### config.mk
export PLATFORM = ihp-sg13g2
export DESIGN_NAME = bcd_serial_converter
export DESIGN_NICKNAME = d
export VERILOG_FILES = /design/src/rtl/bcd_serial_converter.sv
export SDC_FILE = /design/constraint.sdc
export NUM_CORES = 1
export LEC_CHECK = 0
export ABC_AREA = 1
export BUFFER_PORTS_ARGS = -buffer_cell sg13g2_buf_2
export CAP_MARGIN = 10
export CORE_MARGIN = 25
export CORE_UTILIZATION = 50
export DETAILED_ROUTE_END_ITERATION = 10
export GPL_TIMING_DRIVEN = 0
export PLACE_DENSITY = 0.88
export SYNTH_ARGS = -nofsm -noshare
export SYNTH_HDL_FRONTEND = slang
export SYNTH_SLANG_ARGS = --single-unit
export TNS_END_PERCENT = 5
### constraint.sdc
create_clock -name i_clk -period 0.9 [get_ports i_clk]
set_input_delay 0.09 -clock i_clk [delete_from_list [all_inputs] [get_ports i_clk]]
set_output_delay 0.09 -clock i_clk [all_outputs]
set_load 0.01 [all_outputs]
### src/rtl/bcd_serial_converter.sv
// Sequential binary-to-BCD converter using the double-dabble algorithm,
// one shift-and-adjust iteration per clock, with a valid/ready handshake on each side.
module bcd_serial_converter #(
    parameter int N = 8,
    localparam int W = N + (N - 4) / 3 + 1,
    localparam int D = (W + 3) / 4,
    localparam int CW = $clog2(N + 1)
) (
    input  logic         i_clk,
    input  logic         i_areset,
    input  logic [N-1:0] i_bin,
    input  logic         i_valid,
    output logic         o_ready,
    output logic [W-1:0] o_bcd,
    output logic         o_valid,
    input  logic         i_ready,
    output logic         o_busy
);

    if (N < 4) begin : g_bad_n
        $error("bcd_serial_converter: N must be at least 4");
    end

    typedef enum logic [1:0] {IDLE, SHIFT, DONE} state_t;

    localparam logic [CW-1:0] LAST = CW'(N - 1);

    state_t          state, state_nxt;
    logic [N-1:0]    sr, sr_nxt;
    logic [D*4-1:0]  dig, dig_adj, dig_nxt;
    logic [CW-1:0]   cnt;

    function automatic logic [3:0] dabble_adj(input logic [3:0] d);
        return (d > 4'd4) ? d + 4'd3 : d;
    endfunction

    always_ff @(posedge i_clk or posedge i_areset) begin
        if (i_areset) state <= IDLE;
        else          state <= state_nxt;
    end

    always_comb begin
        state_nxt = state;
        o_ready   = 1'b0;
        o_busy    = 1'b0;
        o_valid   = 1'b0;
        case (state)
            IDLE: begin
                o_ready = 1'b1;
                if (i_valid) state_nxt = SHIFT;
            end
            SHIFT: begin
                o_busy = 1'b1;
                if (cnt == LAST) state_nxt = DONE;
            end
            DONE: begin
                o_valid = 1'b1;
                if (i_ready) state_nxt = IDLE;
            end
            default: state_nxt = IDLE;
        endcase
    end

    // All digits are adjusted from their pre-iteration values before the joint shift.
    always_comb begin
        dig_adj = '0;
        for (int i = 0; i < D; i++) begin
            dig_adj[4*i +: 4] = dabble_adj(dig[4*i +: 4]);
        end
        dig_nxt = {dig_adj[D*4-2:0], sr[N-1]};
        sr_nxt  = {sr[N-2:0], 1'b0};
    end

    always_ff @(posedge i_clk or posedge i_areset) begin
        if (i_areset) begin
            sr    <= '0;
            dig   <= '0;
            cnt   <= '0;
            o_bcd <= '0;
        end else begin
            case (state)
                IDLE: begin
                    if (i_valid) begin
                        sr  <= i_bin;
                        dig <= '0;
                        cnt <= '0;
                    end
                end
                SHIFT: begin
                    sr  <= sr_nxt;
                    dig <= dig_nxt;
                    cnt <= cnt + CW'(1);
                    // Upper digit bits beyond W can never be set, so only W bits are kept.
                    if (cnt == LAST) o_bcd <= dig_nxt[W-1:0];
                end
                default: ;
            endcase
        end
    end

endmodule

==> results of run 1 <==
-- layout by cell type (no fill, tap or decap), types with 4 or more instances in the layout --
cell / n
a21oi_1: 15
a22oi_1: 7
buf_1: 10
buf_2: 29
buf_4: 11
buf_8: 7
dfrbpq_1: 32
dfrbpq_2: 4
inv_1: 30
inv_2: 6
mux2_1: 4
nand2_1: 48
nand2_2: 8
nand3_1: 4
nor2_1: 7
o21ai_1: 16
xnor2_1: 5
-- report_power, final --
part / internal (mW) / total, mW / switching (mW)
clock network: 0.379 / 0.756 / 0.377
registers: 3.23 / 3.48 / 0.251
logic: 1.12 / 2.46 / 1.33
-- layer usage --
| metal | up-vias | track usage | part of all wire |
|---|---|---|---|
| Metal5 | - | 0 | 0 |
| Metal4 | 0 | 0 | 0.022 |
| Metal3 | 34 | 0.08435 | 0.46 |
| Metal2 | 644 | 0.1254 | 0.52 |
| Metal1 | 748 | - | - |
-- through the flow --
| stage | cells | utilization | power [mW] |
|---|---|---|---|
| after floorplan | 194 | - | 4.838 |
| after global placement | 218 | 0.5583 | 5.336 |
| after detailed placement | 230 | 0.5731 | 5.524 |
| after CTS | 248 | 0.6256 | 6.559 |
| after global routing | 250 | 0.6420 | 7.172 |
| final | 250 | 0.6420 | 6.699 |
-- cell type report --
type | count | area, sq um | share of cell area
sequential | 36 | 1771 | 0.4692
inverter | 33 | 196.0 | 0.05192
clock buffer | 9 | 130.6 | 0.03462
clock inverter | 4 | 21.77 | 0.005769
multi-input combinational | 119 | 1080 | 0.2861
timing repair buffer | 43 | 477.2 | 0.1264
buffer | 6 | 97.98 | 0.02596
-- how the worst max path moves through the flow --
stage / start / to / slack (ns) / cells after the start
detailed placement: state[0]$_DFFE_PP0P_ / o_bcd[4]$_DFFE_PP0P_ / -0.45 / 8
finish: cnt[0]$_DFFE_PP0P_ / o_bcd[4]$_DFFE_PP0P_ / -0.02 / 7
floorplan: state[0]$_DFFE_PP0P_ / o_bcd[4]$_DFFE_PP0P_ / 0.006 / 6
global route: cnt[0]$_DFFE_PP0P_ / o_bcd[4]$_DFFE_PP0P_ / -0.07 / 7
global placement: state[0]$_DFFE_PP0P_ / o_bcd[3]$_DFFE_PP0P_ / -0.1 / 6
CTS: state[0]$_DFFE_PP0P_ / o_bcd[4]$_DFFE_PP0P_ / -0.03 / 8
-- worst max-delay path: cells and delay by family, from the launching register on --
family | cells | cell delay, ns
multiplexers | 1 | 0.15
flip-flops | 1 | 0.19
buffers and inverters | 2 | 0.17
AND/OR/NAND/NOR | 4 | 0.30
-- state kept, by name (all words and copies together), names as in the netlist --
signal,cells
sr,8
dig,12
state,2
cnt,4
o_bcd,10
-- logic make-up (layout without fill, tap and decap cells) --
family          Yosys count  in the layout  share of synthesized area
flops                    36             36                     0.5759
buf+inv                  39             95                    0.07998
compound gates           38             38                     0.1166
simple gates             72             72                     0.1801
mux                       4              4                    0.02370
xor+xnor                  5              5                    0.02370
-- repair_timing --
item | 4_1_cts | 5_1_grt
setup buffers | 5 | 3
endpoints found under the setup margin | 33 | 34
pin swaps | 2 | 5
gates resized for setup | 23 | 22
==> metrics.md, run 1 <==
| Metric | Value |
|---|---|
| Top cell type's share of synthesized area | `0.5759` |
| WHS | `0.04280 ns` |
| Total die area | `16450 sq um` |
| Layout area overhead | `23.22%` |
| Final global-route overflow total | `0` |
| DRT Metal2 WL | `2.863 mm` |
| Sequential area share after synthesis | `0.5759` |
| Hold WC Path Type | `in2reg` |
| Synth area leader | `dfrbpq_1` |
| Post-DP HPWL | `4.062 mm` |
| CP cell instances | `nand2_2, nor2_2, nand2_2, nor2_2, buf_8, buf_16, mux2_1` |
| RSZ-0062 raised after global routing | `true` |
| Hold-fix buffers at CTS | `0` |
| Main synth FF type | `dfrbpq_1` |
| Avg WL per Cell | `22.21 um` |
| Synth unique cells | `18` |
| Power density over the cells | `1775 nW/um^2` |
| Worst slack at placement | `-0.4534 ns` |
| Syn Inst Count | `194` |
| Final period utilization | `1.020` |
| # diodes | `0` |
| WL Metal4 | `122 um` |
| Area of placed instances | `3369 sq um` |
| Startpoint class of the critical path | `flip-flop` |
| CTS tree | `done` |
| Initial Utilization | `0.5210` |
| Worst-path maximum fanout | `8` |
| First-pass GRT wire length | `9.216 mm` |
| Pin count of the biggest net entering global routing | `9` |
| FF-to-FF path depth | `7` |
| Status | `finished with violations` |
| Mapped Avg Cell Area | `15.79 sq um` |
| Width of the die | `128.3 um` |
| Row cnt | `20` |
| Final setup fails | `2` |
| Vias | `1426` |
| Mapped Nets | `206` |
| Hold Path Depth | `3` |
| Synth Warn # | `1` |
| DRC violations left | `0` |
| TritonRoute pass-1 iters | `4` |
| Worst EP arrival | `1.03 ns` |
| Slowest stage delay, CP | `0.19 ns` |
| Drt initial violations | `58` |
| Vias per cell | `5.704` |
| CP endpoint kind | `flip-flop` |
| Core area | `5879 sq um` |
| H-tree levels | `3` |
| TritonCTS Buffers | `9` |
| Routed Antenna Nets | `0` |
| Total track usage | `0.05133` |
| Number of global-route vias before repair | `1512` |
| Clk sink count | `36` |
| Max clock buf depth | `2` |
| Final weighted congestion in routability-driven placement | `0.5173` |
| Fill count | `303` |
| Worst Hold End | `sr[0]$_DFFE_PP0P_` |
| Flop2flop setup slack | `-0.02 ns` |
| Max-fanout violation count | `0` |
| Final worst path period need | `0.9183 ns` |
| Worst slew margin | `0.9060` |
| Slew Limit Fails | `0` |
| Final TNS setup | `-0.03567 ns` |
| CTS Root Cell | `buf_4` |
| Most numerous cell in the Yosys netlist | `nand2_1` |
| Worst R2R Start | `cnt[0]$_DFFE_PP0P_` |
| Worst-Skew Late Latency | `0.22 ns` |
| Worst-path clk slew | `0.04 ns` |
| Max Clock Skew | `0.005562 ns` |
| Top post-synthesis cells by area | `dfrbpq_1 (58%), nand2_1 (13%), inv_1 (5.7%)` |
| Share of post-route cells with drive strength above 1 | `0.2800` |
| Worst r2r dst | `o_bcd[4]$_DFFE_PP0P_` |
| Max cap viols | `0` |
| Tap cell count | `0` |
| Data required time of the worst path | `1.01 ns` |
| Port-buffer cells | `24` |
| Initial antenna violation count | `0` |
| Violated checks | `setup timing` |
| Final Cell Area | `3774 sq um` |
| Final hold viol count | `0` |
| Mapped cell area | `3063 sq um` |
| Post-layout nets | `260` |
| Lkg Pwr | `158.0 nW` |
| Die Y-Extent | `128.3 um` |
| Max Freq | `1089 MHz` |
| CP Class | `reg2reg` |
| Fin worst setup slack | `-0.01828 ns` |
| Routed WL | `5.553 mm` |
| I/O pin total | `25` |
| Hold Crit Start | `i_bin[0]` |
| Critical path's slowest cell | `dfrbpq_2` |
| Synth Register Bits | `36` |
| Max VDD drop | `6982 uV` |
| Worst slew pin tran | `0.2358 ns` |
| Metal3 Wirelength | `2.567 mm` |
| Synth top cells by count | `nand2_1 (54), dfrbpq_1 (36), inv_1 (32)` |
Note: power is estimated with default switching activity, not from simulation.
==> run 2: changes to the inputs <==
Settings changed: ABC_AREA 1 to not set, CAP_MARGIN 10 to 0, CTS_BUF_LIST set to sg13g2_buf_2 sg13g2_buf_4 sg13g2_buf_8, PLACE_DENSITY 0.88 to 0.87.
==> metrics.md, run 2 <==
| Metric | Value |
|---|---|
| Vias | `1629` |
| Mapped Nets | `208` |
| Largest register FFs | `12` |
| Violated checks | `setup timing` |
| Hold-fix buffers at CTS | `0` |
| Comb power frac | `0.430` |
| Sw Pwr | `2.264 mW` |
| Number of global-route vias before repair | `1672` |
| Hold WC Path Type | `in2reg` |
| Worst-path maximum fanout | `7` |
| Final worst path period need | `0.9934 ns` |
| CP Class | `reg2reg` |
| FF-to-FF path depth | `5` |
| Initial Utilization | `0.5365` |
| CP endpoint kind | `flip-flop` |
| Worst slew pin tran | `0.2397 ns` |
| Max Freq | `1007 MHz` |
| Synth top cells by count | `dfrbpq_1 (36), a21oi_1 (22), o21ai_1 (22)` |
| Largest register by flop count | `dig` |
| Overall Power | `7.673 mW` |
| Worst Hold End | `sr[3]$_DFFE_PP0P_` |
| Final global-route overflow total | `0` |
| Synth unique cells | `25` |
| First-pass GRT wire length | `10.71 mm` |
| Flop2flop setup slack | `-0.09 ns` |
| Hold Crit Start | `i_bin[3]` |
| Worst slew margin | `0.9044` |
| Vias per cell | `5.967` |
| TritonCTS Buffers | `9` |
| Syn Inst Count | `196` |
| Max cap viols | `0` |
| Pin count of the biggest net entering global routing | `9` |
| DRC violations left | `0` |
| Status | `finished with violations` |
| Fin worst setup slack | `-0.09341 ns` |
| Internal | `5.409 mW` |
| Sequential area share after synthesis | `0.5425` |
| Final period utilization | `1.104` |
| Final Cell Area | `4365 sq um` |
| Tap cell count | `0` |
| Port-buffer cells | `24` |
| Worst-path clk slew | `0.04 ns` |
| Max-fanout violation count | `0` |
| Area of placed instances | `3612 sq um` |
| Most numerous cell in the Yosys netlist | `dfrbpq_1` |
| Hold Path Depth | `4` |
| Worst-Skew Late Latency | `0.23 ns` |
| Routed WL | `6.681 mm` |
| Slew Limit Fails | `0` |
| Data required time of the worst path | `1.01 ns` |
| Worst R2R Start | `cnt[1]$_DFFE_PP0P_` |
| Post-layout util | `0.7204` |
| Total die area | `17070 sq um` |
| Max Clock Skew | `0.006639 ns` |
| Lkg Pwr | `142.9 nW` |
| Die Y-Extent | `130.6 um` |
| Initial antenna violation count | `0` |
| Final weighted congestion in routability-driven placement | `0.5037` |
| Worst slack at placement | `-0.6350 ns` |
| Post-DP HPWL | `4.407 mm` |
| TritonRoute pass-1 iters | `4` |
| Layout area overhead | `34.26%` |
| Startpoint class of the critical path | `flip-flop` |
| Main synth FF type | `dfrbpq_1` |
| Row cnt | `20` |
| Synth Register Bits | `36` |
| RSZ-0062 raised after global routing | `true` |
| Top cell type's share of synthesized area | `0.5425` |
| Drt initial violations | `103` |
| H-tree levels | `3` |
| Synth area leader | `dfrbpq_1` |
| Total track usage | `0.05522` |
| Top post-synthesis cells by area | `dfrbpq_1 (54%), a21oi_1 (6.1%), o21ai_1 (6.1%)` |
| Synth Warn # | `1` |
| Worst EP arrival | `1.10 ns` |
| Width of the die | `130.6 um` |
| Mapped Avg Cell Area | `16.59 sq um` |
| Mapped cell area | `3251 sq um` |
| Core area | `6060 sq um` |
| Clk pwr share | `0.108` |
| # diodes | `0` |
| Worst r2r dst | `o_bcd[0]$_DFFE_PP0P_` |
| CTS Root Cell | `buf_4` |
| Post-layout nets | `280` |
| Max clock buf depth | `2` |
| Final setup fails | `22` |
| Avg WL per Cell | `24.47 um` |
| Clk sink count | `36` |
| CTS tree | `done` |
| Share of post-route cells with drive strength above 1 | `0.3480` |
| Routed Antenna Nets | `0` |
| Switching share of power | `0.2951` |
| I/O pin total | `25` |
| Final hold viol count | `0` |
| Most common cell after layout, fill and taps aside | `buf_2` |
| Max VDD drop | `25260 uV` |
| Power density over the cells | `1758 nW/um^2` |
| Sequential power share | `0.461` |
| Top flop regs | `dig: 12 flops, o_bcd: 10 flops, sr: 8 flops` |
| Most frequent cells in the layout | `buf_2 (34), dfrbpq_1 (31), buf_1 (26)` |
[run 2: cell count changes after synthesis, moves of 5 or more]
cell     previous run  this run
nor2_1              8        21
buf_1               3         9
and2_1              0         5
nand2_1            54        13
nor3_1              0        10
o21ai_1            16        22
inv_1              32        15
a21oi_1            15        22
[run 2: repair_timing]
| item | 4_1_cts | 5_1_grt |
|---|---|---|
| setup buffers | 13 | 8 |
| gates resized for setup | 64 | 11 |
| pin swaps | 8 | 8 |
| endpoints found under the setup margin | 36 | 37 |
[run 2: worst max-delay path by stage]
| stage | start | to | depth (start not counted) |
|---|---|---|---|
| after floorplan | cnt[1]$_DFFE_PP0P_ | o_bcd[2]$_DFFE_PP0P_ | 5 |
| after global placement | cnt[0]$_DFFE_PP0P_ | state[1]$_DFFE_PP0P_ | 4 |
| after detailed placement | state[0]$_DFFE_PP0P_ | state[1]$_DFFE_PP0P_ | 8 |
| after CTS | cnt[2]$_DFFE_PP0P_ | o_bcd[0]$_DFFE_PP0P_ | 5 |
| after global routing | cnt[1]$_DFFE_PP0P_ | o_bcd[8]$_DFFE_PP0P_ | 5 |
| final | cnt[1]$_DFFE_PP0P_ | o_bcd[0]$_DFFE_PP0P_ | 5 |
[run 2: cell families after synthesis]
| group | after synthesis | share of synthesized area |
|---|---|---|
| XOR/XNOR | 2 | 0.008930 |
| flip-flops | 36 | 0.5425 |
| AO/OA/AOI/OAI | 56 | 0.1656 |
| multiplexers | 9 | 0.05246 |
| AND/OR/NAND/NOR | 66 | 0.1708 |
| buffers and inverters | 27 | 0.05972 |
[run 2: through the flow]
step	hold WS (ns)	TNS, ns	std cells
floorplan	0.2623	-2.187	196
finish	0.1115	-0.9547	273
CTS	0.09597	-1.324	267
global route	0.1032	-2.160	273
global placement	0.2741	-16.67	220
detailed placement	0.2800	-14.89	239
[run 2: layer usage]
metal | GRT usage | routed length (um) | up-vias
Metal1 | - | - | 843
Metal2 | 0.1359 | 3480 | 739
Metal3 | 0.08855 | 2952 | 45
Metal4 | 0.001844 | 232 | 2
Metal5 | 0 | 16 | -
[run 2: power by group through the flow]
| stage | clock (mW) | combinational [mW] | sequential [mW] |
|---|---|---|---|
| 3_5_place_dp | 0 | 2.24 | 3.54 |
| 4_1_cts | 0.836 | 3.15 | 3.52 |
| 5_1_grt | 0.920 | 3.61 | 3.59 |
| 3_3_place_gp | 0 | 2.05 | 3.52 |
| 2_1_floorplan | 0 | 1.52 | 3.50 |
| 6_report | 0.832 | 3.30 | 3.54 |
[run 2: critical path, stage by stage, from the launching register on]
cell	delay [ns]
dfrbpq_2	0.19
nand3_1	0.12
nor4_2	0.16
buf_4	0.16
buf_8	0.08
mux2_2	0.17
[run 2: cell type report]
class / instances / area [sq um]
multi-input cells: 133 / 1388
repair buffers: 62 / 780.2
clock inverters: 4 / 21.77
inverters: 15 / 87.09
flip-flops and latches: 36 / 1773
plain buffers: 11 / 157.9
clock buffers: 12 / 157.9
fillers: 273 / 1695
==> run 3: changes to the inputs <==
Settings changed: PLACE_DENSITY 0.87 to 0.75.
==> metrics.md, run 3 (synthesized netlist as in run 2, its figures left out) <==
| Metric | Value |
|---|---|
| # diodes | `0` |
| Avg WL per Cell | `24.97 um` |
| Status | `finished with violations` |
| Clk sink count | `36` |
| Worst-path maximum fanout | `8` |
| Layout area overhead | `37.72%` |
| Largest register by flop count | `dig` |
| Tap cell count | `0` |
| Die Y-Extent | `130.6 um` |
| Routed Antenna Nets | `0` |
| Core area | `6060 sq um` |
| Final TNS setup | `-2.468 ns` |
| CP endpoint kind | `flip-flop` |
| GRT busiest layer | `Metal2` |
| Hold WC Path Type | `in2reg` |
| Slew Limit Fails | `0` |
| Vias per cell | `5.819` |
| Slowest stage delay, CP | `0.20 ns` |
| Port-buffer cells | `24` |
| Vias | `1641` |
| Final global-route overflow total | `0` |
| TritonRoute pass-1 iters | `4` |
| Max Freq | `980.6 MHz` |
| Max Clock Skew | `0.006211 ns` |
| Number of global-route vias before repair | `1658` |
| Metal4 Use GR | `0.001053` |
| Hold Crit Start | `i_ready` |
| Hold Path Depth | `3` |
| Post-DP HPWL | `4.555 mm` |
| Final worst path period need | `1.020 ns` |
| Routed WL | `7.041 mm` |
| Drt initial violations | `81` |
| Worst EP arrival | `1.10 ns` |
| Worst-Skew Late Latency | `0.22 ns` |
| Max VDD drop | `16060 uV` |
| Width of the die | `130.6 um` |
| RSZ-0062 raised after global routing | `true` |
| Overall Power | `7.901 mW` |
| Violated checks | `setup timing` |
| Final hold viol count | `0` |
| Worst R2R Start | `state[0]$_DFFE_PP0P_` |
| Critical path's slowest cell | `dfrbpq_2` |
| Max-fanout violation count | `0` |
| Data required time of the worst path | `0.98 ns` |
| GR Util Metal2 | `0.1425` |
| Total die area | `17070 sq um` |
| Critical Path Start | `state[0]$_DFFE_PP0P_` |
| CTS tree | `done` |
| Worst slew margin | `0.9063` |
| CP cell instances | `buf_8, o21ai_1, buf_2, buf_8, buf_16, buf_16, nand2_2, o21ai_1` |
| Worst-path clk slew | `0.04 ns` |
| Worst slew pin tran | `0.2349 ns` |
| Pin count of the biggest net entering global routing | `9` |
| Final setup fails | `34` |
| CP Class | `reg2reg` |
| DRC violations left | `0` |
| Metal3 usage | `0.08774` |
| Final period utilization | `1.133` |
| First-pass GRT wire length | `10.92 mm` |
| Post-layout nets | `289` |
| TritonCTS Buffers | `9` |
| FF-to-FF path depth | `8` |
| Initial Utilization | `0.5365` |
| Most frequent cells in the layout | `buf_2 (34), buf_1 (34), dfrbpq_1 (31)` |
| Share of post-route cells with drive strength above 1 | `0.3333` |
| Startpoint class of the critical path | `flip-flop` |
| Final weighted congestion in routability-driven placement | `0.4778` |
| Total track usage | `0.05626` |
| Max cap viols | `0` |
| Fin worst setup slack | `-0.1197 ns` |
| Hold-fix buffers at CTS | `0` |
| Max clock buf depth | `2` |
| Top flop regs | `dig: 12 flops, o_bcd: 10 flops, sr: 8 flops` |
| I/O pin total | `25` |
| H-tree levels | `3` |
| Row cnt | `20` |
| Initial antenna violation count | `0` |
| Power density over the cells | `1765 nW/um^2` |
| Lkg Pwr | `140.6 nW` |
| CTS Root Cell | `buf_4` |
| Largest register FFs | `12` |
## run 3: cell types whose count changed in the layout (fill, tap and decap cells not counted), moves of 2 or more
cell / delta
buf_1: +8
a21oi_1: +3
buf_4: -2
a21oi_2: -3
buf_8: +2
## run 3: timing repair
item	in CTS	in global routing
pin swaps	6	12
setup buffers	14	15
gates resized for setup	53	20
endpoints found under the setup margin	37	35
## run 3: cell type report
type	instances	area [sq um]
Buffer	11	172.4
Clock buffer	12	157.9
Clock inverter	4	21.77
Fill cell	257	1582
Inverter	15	87.09
Multi-Input combinational cell	133	1379
Sequential cell	36	1773
Timing Repair Buffer	71	887.2
## run 3: per-layer routing
layer   wire, um  part of all wire
Metal5         0                 0
Metal2      3770              0.54
Metal3      3088              0.44
Metal4       181             0.026
## run 3: worst max-delay path, delay by kind of cell (launching register included)
| family | cells | cell delay [ns] |
|---|---|---|
| AND/OR/NAND/NOR | 1 | 0.05 |
| buffers and inverters | 5 | 0.44 |
| AO/OA/AOI/OAI | 2 | 0.20 |
| flip-flops | 1 | 0.20 |
## run 3: worst paths after layout
path	endpoint	slack [ns]
setup / recovery	cnt[0]$_DFFE_PP0P_	-0.12
hold / removal	state[1]$_DFFE_PP0P_	0.11
setup reg to reg	cnt[0]$_DFFE_PP0P_	-0.12
hold reg to reg	sr[5]$_DFFE_PP0P_	0.29
max in group asynchronous	sr[2]$_DFFE_PP0P_	0.12
min in group asynchronous	o_bcd[4]$_DFFE_PP0P_	0.21
## run 3: power by group
part | internal, mW | switching (mW)
Sequential | 3.19 | 0.332
Combinational | 1.91 | 1.63
Clock | 0.443 | 0.397
## run 3: stage by stage
stage / worst slack, ns / hold slack [ns] / cells / utilization / area (sq um)
after floorplan: -0.1304 / 0.2623 / 196 / - / 3257
after global placement: -0.3451 / 0.2737 / 220 / 0.5734 / 3475
after detailed placement: -0.6555 / 0.2827 / 239 / 0.5961 / 3612
after CTS: -0.1150 / 0.09566 / 268 / 0.7009 / 4248
after global routing: -0.1685 / 0.08591 / 282 / 0.7389 / 4478
final: -0.1197 / 0.1054 / 282 / 0.7389 / 4478
